$ cat config.mk
export PLATFORM = asap7
export DESIGN_NAME = ctl_pwm_fade
export DESIGN_NICKNAME = d
export VERILOG_FILES = /design/src/rtl/ctl_pwm_fade.sv
export SDC_FILE = /design/constraint.sdc
export NUM_CORES = 1
export LEC_CHECK = 0
export BUFFER_PORTS_ARGS = -buffer_cell BUFx2_ASAP7_75t_R
export CORE_MARGIN = 2
export CORE_UTILIZATION = 30
export CORNER = TC
export DETAILED_ROUTE_END_ITERATION = 12
export HOLD_SLACK_MARGIN = 10.0
export RECOVER_POWER = 50
export SKIP_CTS_REPAIR_TIMING = 1
export SLEW_MARGIN = 15
export SYNTH_ARGS = -nofsm -noshare
export SYNTH_HDL_FRONTEND = slang
export SYNTH_SLANG_ARGS = --single-unit
$ cat constraint.sdc
# times in ps, capacitances in fF
create_clock -name i_clk -period 800 [get_ports i_clk]
set_clock_uncertainty 20 [all_clocks]
set_input_delay 80 -clock i_clk [delete_from_list [all_inputs] [get_ports i_clk]]
set_output_delay 80 -clock i_clk [all_outputs]
set_load 5 [all_outputs]
$ cat src/rtl/ctl_pwm_fade.sv
// Duty-cycle ramp controller: walks o_val one LSB per step toward a requested target,
// updating only at PWM frame boundaries. Optional macro: CTL_PWM_FADE_RETARGET_EN.
module ctl_pwm_fade #(
    parameter int unsigned p_depth  = 10,
    parameter int unsigned p_step_w = 16
) (
    input  logic                i_clk,
    input  logic                i_rst,
    input  logic [p_depth-1:0]  i_tgt,
    input  logic [p_step_w-1:0] i_period,
    input  logic                i_req_valid,
    output logic                o_req_ready,
    output logic [p_depth-1:0]  o_val,
    output logic                o_busy,
    output logic                o_done
);

    typedef enum logic {StIdle, StRamp} state_e;

    state_e                state_q, state_d;
    logic [p_depth-1:0]    val_q, val_d;
    logic [p_depth-1:0]    frame_q, frame_d;
    logic [p_depth-1:0]    tgt_q, tgt_d;
    logic [p_step_w-1:0]   per_q, per_d;
    logic [p_step_w-1:0]   div_q, div_d;
    logic                  done_q, done_d;
    logic                  boundary;
    logic                  accept;
    logic [p_depth-1:0]    val_step;

`ifdef CTL_PWM_FADE_RETARGET_EN
    assign o_req_ready = 1'b1;
`else
    assign o_req_ready = (state_q == StIdle);
`endif
    assign o_busy   = (state_q == StRamp);
    assign o_val    = val_q;
    assign o_done   = done_q;
    assign accept   = i_req_valid && o_req_ready;
    assign boundary = (frame_q == {p_depth{1'b1}});
    // Stepping strictly toward the target means this never wraps.
    assign val_step = (tgt_q > val_q) ? val_q + p_depth'(1) : val_q - p_depth'(1);

    always_comb begin
        state_d = state_q;
        val_d   = val_q;
        frame_d = frame_q + p_depth'(1);
        tgt_d   = tgt_q;
        per_d   = per_q;
        div_d   = div_q;
        done_d  = 1'b0;
        unique case (state_q)
            StIdle: begin
                if (accept) begin
                    tgt_d = i_tgt;
                    per_d = i_period;
                    div_d = '0;
                    if (i_tgt != val_q) state_d = StRamp;
                    else                done_d  = 1'b1;
                end
            end
            StRamp: begin
                // A retarget accept (only possible with the macro) overrides the boundary update.
                if (accept) begin
                    tgt_d = i_tgt;
                    per_d = i_period;
                    div_d = '0;
                    if (i_tgt == val_q) begin
                        state_d = StIdle;
                        done_d  = 1'b1;
                    end
                end else if (boundary) begin
                    if (div_q == per_q) begin
                        div_d = '0;
                        val_d = val_step;
                        if (val_step == tgt_q) begin
                            state_d = StIdle;
                            done_d  = 1'b1;
                        end
                    end else begin
                        div_d = div_q + p_step_w'(1);
                    end
                end
            end
            default: state_d = StIdle;
        endcase
    end

    always_ff @(posedge i_clk) begin
        if (i_rst) begin
            state_q <= StIdle;
            val_q   <= '0;
            frame_q <= '0;
            tgt_q   <= '0;
            per_q   <= '0;
            div_q   <= '0;
            done_q  <= 1'b0;
        end else begin
            state_q <= state_d;
            val_q   <= val_d;
            frame_q <= frame_d;
            tgt_q   <= tgt_d;
            per_q   <= per_d;
            div_q   <= div_d;
            done_q  <= done_d;
        end
    end

endmodule

Yosys cells after proc, flatten, opt, wreduce, memory -nomap -nowiden
Cells that the tools add are included.
Cells by class
  add/sub/neg operators: 4
  multiply operators: 0
  divide/modulo/power cells: 0
  order comparisons: 1
  equal/unequal tests: 7
  shift operators: 0
  muxes and demuxes: 24
  bitwise operators: 2
  reduce and logical (&&, ||, !) cells: 3
Operators by type and width (count)
  $mux W16: 5
  $pmux W16 S2: 1
  $add A10 B1 Y10 const B: 2
  $eq A10 B10 Y1: 2
  $mux W10: 2
  $add A16 B1 Y16 const B: 1
  $eq A16 B16 Y1: 1
  $mux W1: 14
  $eq A10 B10 Y1 const B: 1
  $gt A10 B10 Y1: 1
  $ne A10 B10 Y1: 1
  $sub A10 B1 Y10 const B: 1
  $pmux W1 S2: 2
  $reduce_and A4 Y1: 1
  $ne A3 B1 Y1 const B: 1
  $ne A2 B1 Y1 const B: 1
  $not A1 Y1: 2
  $reduce_and A2 Y1: 1
  $logic_and A1 B1 Y1: 1
Word-level totals
  register bits after elaboration: 64
  bits in latches: 0
  bits in writable memories: 0
  ROM bits: 0
  input port bits: 29
  word-level logic and storage cells: 48
  memories kept: 0

Depth between registers and ports, before layout
Gate-level depths: netlist of run 1.
  word-level depth: 8
  gate-level depth with buffers: 20
  gate-level depth less buffers: 17

Least setup slack after synthesis of run 1
Ideal clock, no wire load.
  path kind: flip-flop to flip-flop
  start: reg val_q[1], in the netlist o_val[1]
  end: reg done_q, in the netlist o_done
  data arrival time: 592.4 ps
  required time: 762.2 ps
  slack: 169.9 ps
  cell stages (with the launch flop): 21
  buffers on the path: 3
  clock period less this slack: 630.1 ps
  path through: DFFHQNx1 BUFx3 INVx1 AO22x1 OAI21x1 AO32x1 BUFx3 OA21x2 BUFx4f INVx4 FAx1 AND3x1 NAND2x1 OR3x1 AOI21x1 AO221x1 OR5x1 XNOR2x2 OA211x2 AND5x1 OA21x2
On the way
  word-level cells in the longest chain between the ends: 8
RTL lines
  from (decl): RTL line 21  | logic [p_depth-1:0] val_q, val_d;
  from (signal assigned): RTL line 100  | val_q <= val_d;
  $sub A10 B1 Y10 (tied with other cells): RTL line 42  | assign val_step = (tgt_q > val_q) ? val_q + p_depth'(1) : val_q - p_depth'(1);
  $mux W10: RTL line 42
  $eq A10 B10 Y1: RTL line 76  | if (val_step == tgt_q) begin
  $mux W1: RTL line 76
  $mux W1: RTL line 73  | if (div_q == per_q) begin
  $mux W1: RTL line 72  | end else if (boundary) begin
  $mux W1: RTL line 64  | if (accept) begin
  $pmux W1 S2 *: RTL line 52  | unique case (state_q)
  to (signal assigned): RTL line 105  | done_q <= done_d;
  to (decl): RTL line 26  | logic done_q, done_d;
Every way passes the cells marked *; elsewhere a longest branch is shown, timed or not.
A chain may end at the register's enable or synchronous reset.

Worst setup path after layout of run 1
  start: reg val_q[6], in the netlist o_val[6]
  end: reg done_q, in the netlist o_done
Same word-level chain as after synthesis.

==> results.cfg, run 1 <==
[synthesis]
async_flop_share_pct = 0
synth-seq-cells = 64
yosysMostFrequentCell = DFFHQNx1
synthTopCellsByCount = DFFHQNx1 (64), XNOR2x2 (52), OA211x2 (41)
yosys_most_used_dff = DFFHQNx1
synthDistinctLibCells = 39
netlist_area_um2 = 56.3
syn_area_per_cell_um2 = 0.136
synthesis.nets = 444
synthTopCellsByArea = DFFHQNx1 (33%), XNOR2x2 (15%), OA211x2 (8.5%), NAND2x1 (6.1%), AND3x1 (3.9%)
synth_warnings = 1
synth_top_cell_area_share_pct = 33.1
yosysTopAreaCell = DFFHQNx1
ys_seq_area_share_pct = 33.1
netlist_instances = 414

[layout]
post-route-cell-area_um2 = 62.4
final_nets = 471
seqCellArea_um2 = 18.7
fillers = 820
drive_above_1_share_pct = 47.2
multi_input_area_um2 = 34.2
antenna_cells = 0
area_growth_pct = 10.8

[clock_network]
cts.sinks = 64
clock_path_buffers = 2
htreeDepth = 3
cts-root-buf = BUFx4
cts_tree = built
clkSlewWorstSetupHoldPaths_ps = 22
cts_buffers = 9
clk_latency_ps = 63

[sta]
min_period_ps = 679
fin_tns_setup_ps = 0
final.setup.worst_slack_ps = 121
final_max_slew_viol_count = 0
worst_pin_slew_ps = 243
hold_violations = 0
setup_viol = 0
fmax_mhz = 1470
period_share_pct = 84.8
relSlewSlack_pct = 24.1
rsz0062_at_grt = no

[outcome]
outcome = complete, no violations

[global_routing]
grt_pass1_vias = 3562
grt_first_pass_wirelength_um = 1770
grt_max_degree = 56
grt_use_total_pct = 4.35
grt_overflow = 0

[setup_path]
slowest_stage = DFFHQNx1
timing.rr.end = o_done
cpMostUsedCell = OR3x1
crit_start = o_val[6]
path_class = flop to flop
timing.critical_path.buf_inv = 3
crit_fanout = 16
crit_chain = INVx2 -> OR3x1 -> AO221x1 -> NAND2x1 -> OA21x2 -> INVx4 -> FAx1 -> OR2x2 -> OR3x1 -> OR3x1 -> INVx1 -> OA211x2 -> OR5x1 -> XNOR2x2 -> OA211x2 -> AND5x1 -> OA21x2
cpPeakStageDelay_ps = 88
r2r_slack_ps = 121
r2r_cells = 17
cp-end-kind = flop
critical_path.top_delay_family = simple AND/OR/NAND/NOR gates
cp.required_ps = 831
r2r-start = o_val[6]
worstPathArrival_ps = 709
worst_setup_path_start_kind = flop

[placed_design]
portBuffers = 41
placed_area_um2 = 60.2
place_hpwl_um = 837
dp_worst_setup_slack_ps = 125
gp_congestion = 0.544

[routing]
remaining_drc_errors = 0
drt-wirelength-per-cell_um = 2.06
firstDrtPassIters = 3
vias_per_cell = 6.80
drt-m2-wl_um = 457
num_vias = 3705
drt-initial-drc-count = 83
m4WireLength_um = 64
wl_m3_um = 553
ant_nets = 0
drt_wl_total_um = 1120

[power]
power.ir.vdd_worst_uv = 824
p_leak_nw = 55.6
power_density_mw_per_mm2 = 3820
finalPower_w = 0.000238

[min_path]
hp-start = i_rst
hold_depth = 3
hp-class = input pin to flop
hold_path_end = o_busy

[floorplanning]
fp.dieH_um = 17.7
dieArea_um2 = 313
io_pins = 42
start_util_pct = 30.7
chipWidth_um = 17.7
core_area_um2 = 184
num_rows = 50

[run]
drv_cap = 0
## area by class of cell
cell class                      instances  share of cell area (%)
Inverter                               26                    1.96
Multi-Input combinational cell        295                    54.8
Clock buffer                           13                    3.15
Tap cell                              100                    4.67
Timing Repair Buffer                   45                    5.28
Clock inverter                          2                   0.280
Sequential cell                        64                    29.9
## where the power goes
part	leakage [nW]	internal, W	switching [W]
clock	2.92	0.0000494	0.0000363
sequential	14.2	0.0000984	0.00000442
combinational	38.4	0.0000280	0.0000218
## kinds of logic after synthesis
kind of cell,synth area share (%)
flip-flops,33.1
buffers and inverters,6.21
AND/OR/NAND/NOR,24.2
adder cells (fa/ha/maj),0.595
AO/OA/AOI/OAI,17.6
XOR/XNOR,18.2
## through the flow
step	hold WS, ps	std cells	utilization [%]
CTS	3.55	544	34.0
floorplan	43.9	414	-
detailed placement	48.2	529	32.8
global route	18.4	545	34.0
finish	22.0	545	34.0
global placement	45.5	529	32.8
## routing by layer
layer	track usage, %	share of wire (%)
M7	0	0
M3	8.66	49
M4	1.46	5.7
M6	0	0
M2	9.33	41
M5	1.73	4.0
## worst max-delay path by stage
stage	to	slack [ps]	cells past startpoint
final	o_done	121	17
after global routing	o_done	101	17
after CTS	o_done	123	17
after detailed placement	o_done	125	17
after global placement	o_done	138	17
after floorplan	o_done	170	20
## worst min-delay path, stage by stage
cell	delay [ps]
BUFx2	13
BUFx2	17
AOI211x1	8
## layout by cell type (no fill, tap or decap), types with 2 or more instances in the layout
| cell | instances |
|---|---|
| AND2x2 | 23 |
| XNOR2x2 | 52 |
| BUFx10 | 3 |
| BUFx4 | 9 |
| NAND3x1 | 2 |
| OR3x1 | 19 |
| AND5x1 | 3 |
| AND4x1 | 9 |
| OA211x2 | 41 |
| AO21x1 | 7 |
| NAND2x1 | 39 |
| BUFx2 | 44 |
| NOR3x1 | 4 |
| INVx1 | 22 |
| NOR2x1 | 3 |
| OAI22x1 | 2 |
| XOR2x2 | 12 |
| OAI21x1 | 14 |
| AOI21x1 | 4 |
| AND3x1 | 25 |
| INVx2 | 3 |
| AO221x1 | 2 |
| DFFHQNx1 | 64 |
| OA21x2 | 5 |
| OR5x1 | 3 |
| OR2x2 | 7 |
| OR4x1 | 8 |
## state kept, by name, indices dropped and copies added (netlist names)
register,cells
o_val,10
o_busy,1
frame_q,10
tgt_q,10
per_q,16
o_done,1
div_q,16
Power figures use the tool's default switching activity.
==> run 2: changes to the inputs <==
Clock period 800 ps to 550 ps, I/O delays scaled along.
==> results.cfg, run 2 (same netlist as run 1, synthesis figures left out) <==
[placed_design]
portBuffers = 41
dp_worst_setup_slack_ps = -18.5
gp_congestion = 0.561
place_hpwl_um = 894

[clock_network]
cts_tree = built
cts.sinks = 64
clk_latency_ps = 65
clkSlewWorstSetupHoldPaths_ps = 24
htreeDepth = 3
clock_path_buffers = 2
cts_buffers = 9
cts-root-buf = BUFx4

[global_routing]
grt_pass1_vias = 3729
grt_first_pass_wirelength_um = 1890
grt_max_degree = 56
grt_overflow = 0
grt_use_total_pct = 4.67

[outcome]
violations = setup timing
outcome = finished with violations

[setup_path]
crit_fanout = 4
cpPeakStageDelay_ps = 60
cpMostUsedCell = OA21x2
worst_setup_path_start_kind = flop
path_class = flop to flop
slowest_stage = DFFHQNx1
worstPathArrival_ps = 596
cp.required_ps = 583
crit_chain = BUFx3 -> INVx3 -> AOI22x1 -> AO222x2 -> AO32x1 -> OA21x2 -> INVx5 -> FAx1 -> AND3x1 -> NAND2x1 -> OR3x1 -> AOI21x1 -> AO221x1 -> OR5x1 -> XNOR2x2 -> OA211x2 -> AND5x2 -> OA21x2
cp-end-kind = flop

[floorplanning]
chipWidth_um = 17.7
num_rows = 50
fp.dieH_um = 17.7
io_pins = 42
dieArea_um2 = 313
start_util_pct = 30.7
core_area_um2 = 184

[layout]
final_common_cell = BUFx2
reg_top3 = div_q x16, per_q x16
area_growth_pct = 21.7
fin_util_pct = 37.3
drive_above_1_share_pct = 55.5
multi_input_area_um2 = 34.4
seqCellArea_um2 = 18.7
antenna_cells = 0
final_cell_mix = BUFx2 (74), DFFHQNx1 (64), XNOR2x2 (52), BUFx3 (45), OA211x2 (41)
final_nets = 546
fillers = 899

[sta]
rsz0062_at_grt = yes
worst_pin_slew_ps = 238
relSlewSlack_pct = 25.7
fin_hold_ws_ps = 13.9
final.setup.worst_slack_ps = -13.6
min_period_ps = 564
hold_violations = 0
setup_viol = 2
final_max_slew_viol_count = 0
fin_tns_setup_ps = -18.9
fmax_mhz = 1770
period_share_pct = 102

[routing]
drt-wirelength-per-cell_um = 1.93
drt-initial-drc-count = 80
firstDrtPassIters = 4
wl_m3_um = 582
num_vias = 3985
remaining_drc_errors = 0
m4WireLength_um = 88
ant_nets = 0
drt_wl_total_um = 1200
drt-m2-wl_um = 494
vias_per_cell = 6.42

[power]
power_density_mw_per_mm2 = 4960
p_leak_nw = 65.5
power.ir.vdd_worst_uv = 1200

[min_path]
hp-class = input pin to flop

[run]
drv_cap = 0
-- run 2: final cells by class --
class / instances / share of cell area, %
clock buffer: 11 / 1.94
clock inverter: 5 / 0.659
inverter: 26 / 1.89
multi-input combinational: 295 / 50.2
sequential: 64 / 27.2
tap: 100 / 4.25
timing repair buffer: 120 / 13.8
-- run 2: worst paths after layout --
kind,slack (ps),start,endpoint,cells past startpoint
min reg2reg,46,frame_q[4],frame_q[4],2
min,14,i_rst,o_busy,4
max,-14,o_val[4],o_done,18
max reg2reg,-14,o_val[4],o_done,18
-- run 2: where the power goes --
part           switching (W)   total, W  leakage, nW  internal, W
Combinational      0.0000374  0.0000867         49.1    0.0000493
Sequential        0.00000459   0.000148         14.2     0.000143
Clock              0.0000561   0.000105         2.23    0.0000493
Total              0.0000980   0.000340         65.5     0.000242
-- run 2: routing by layer --
layer / GRT usage [%] / up-vias / share of wire (%)
M1: - / 1637 / -
M2: 10.1 / 2176 / 41
M3: 8.71 / 136 / 49
M4: 2.20 / 36 / 7.3
M5: 1.90 / 0 / 2.8
M6: 0 / 0 / 0
M7: 0 / - / 0
-- run 2: worst max-delay path: cells and delay by family, from the launching register on --
kind,cells,cell delay [ps]
AO/OA/AOI/OAI,8,209
AND/OR/NAND/NOR,5,155
flip-flops,1,60
buffers and inverters,3,49
XOR/XNOR,1,32
adder cells (fa/ha/maj),1,25
-- run 2: through the flow --
step           total power, W  cells  area [µm²]
3_3_place_gp         0.000235    570        64.0
5_1_grt              0.000351    621        68.5
3_5_place_dp         0.000235    570        64.0
6_report             0.000340    621        68.5
2_1_floorplan        0.000221    414        56.6
4_1_cts              0.000337    586        65.8
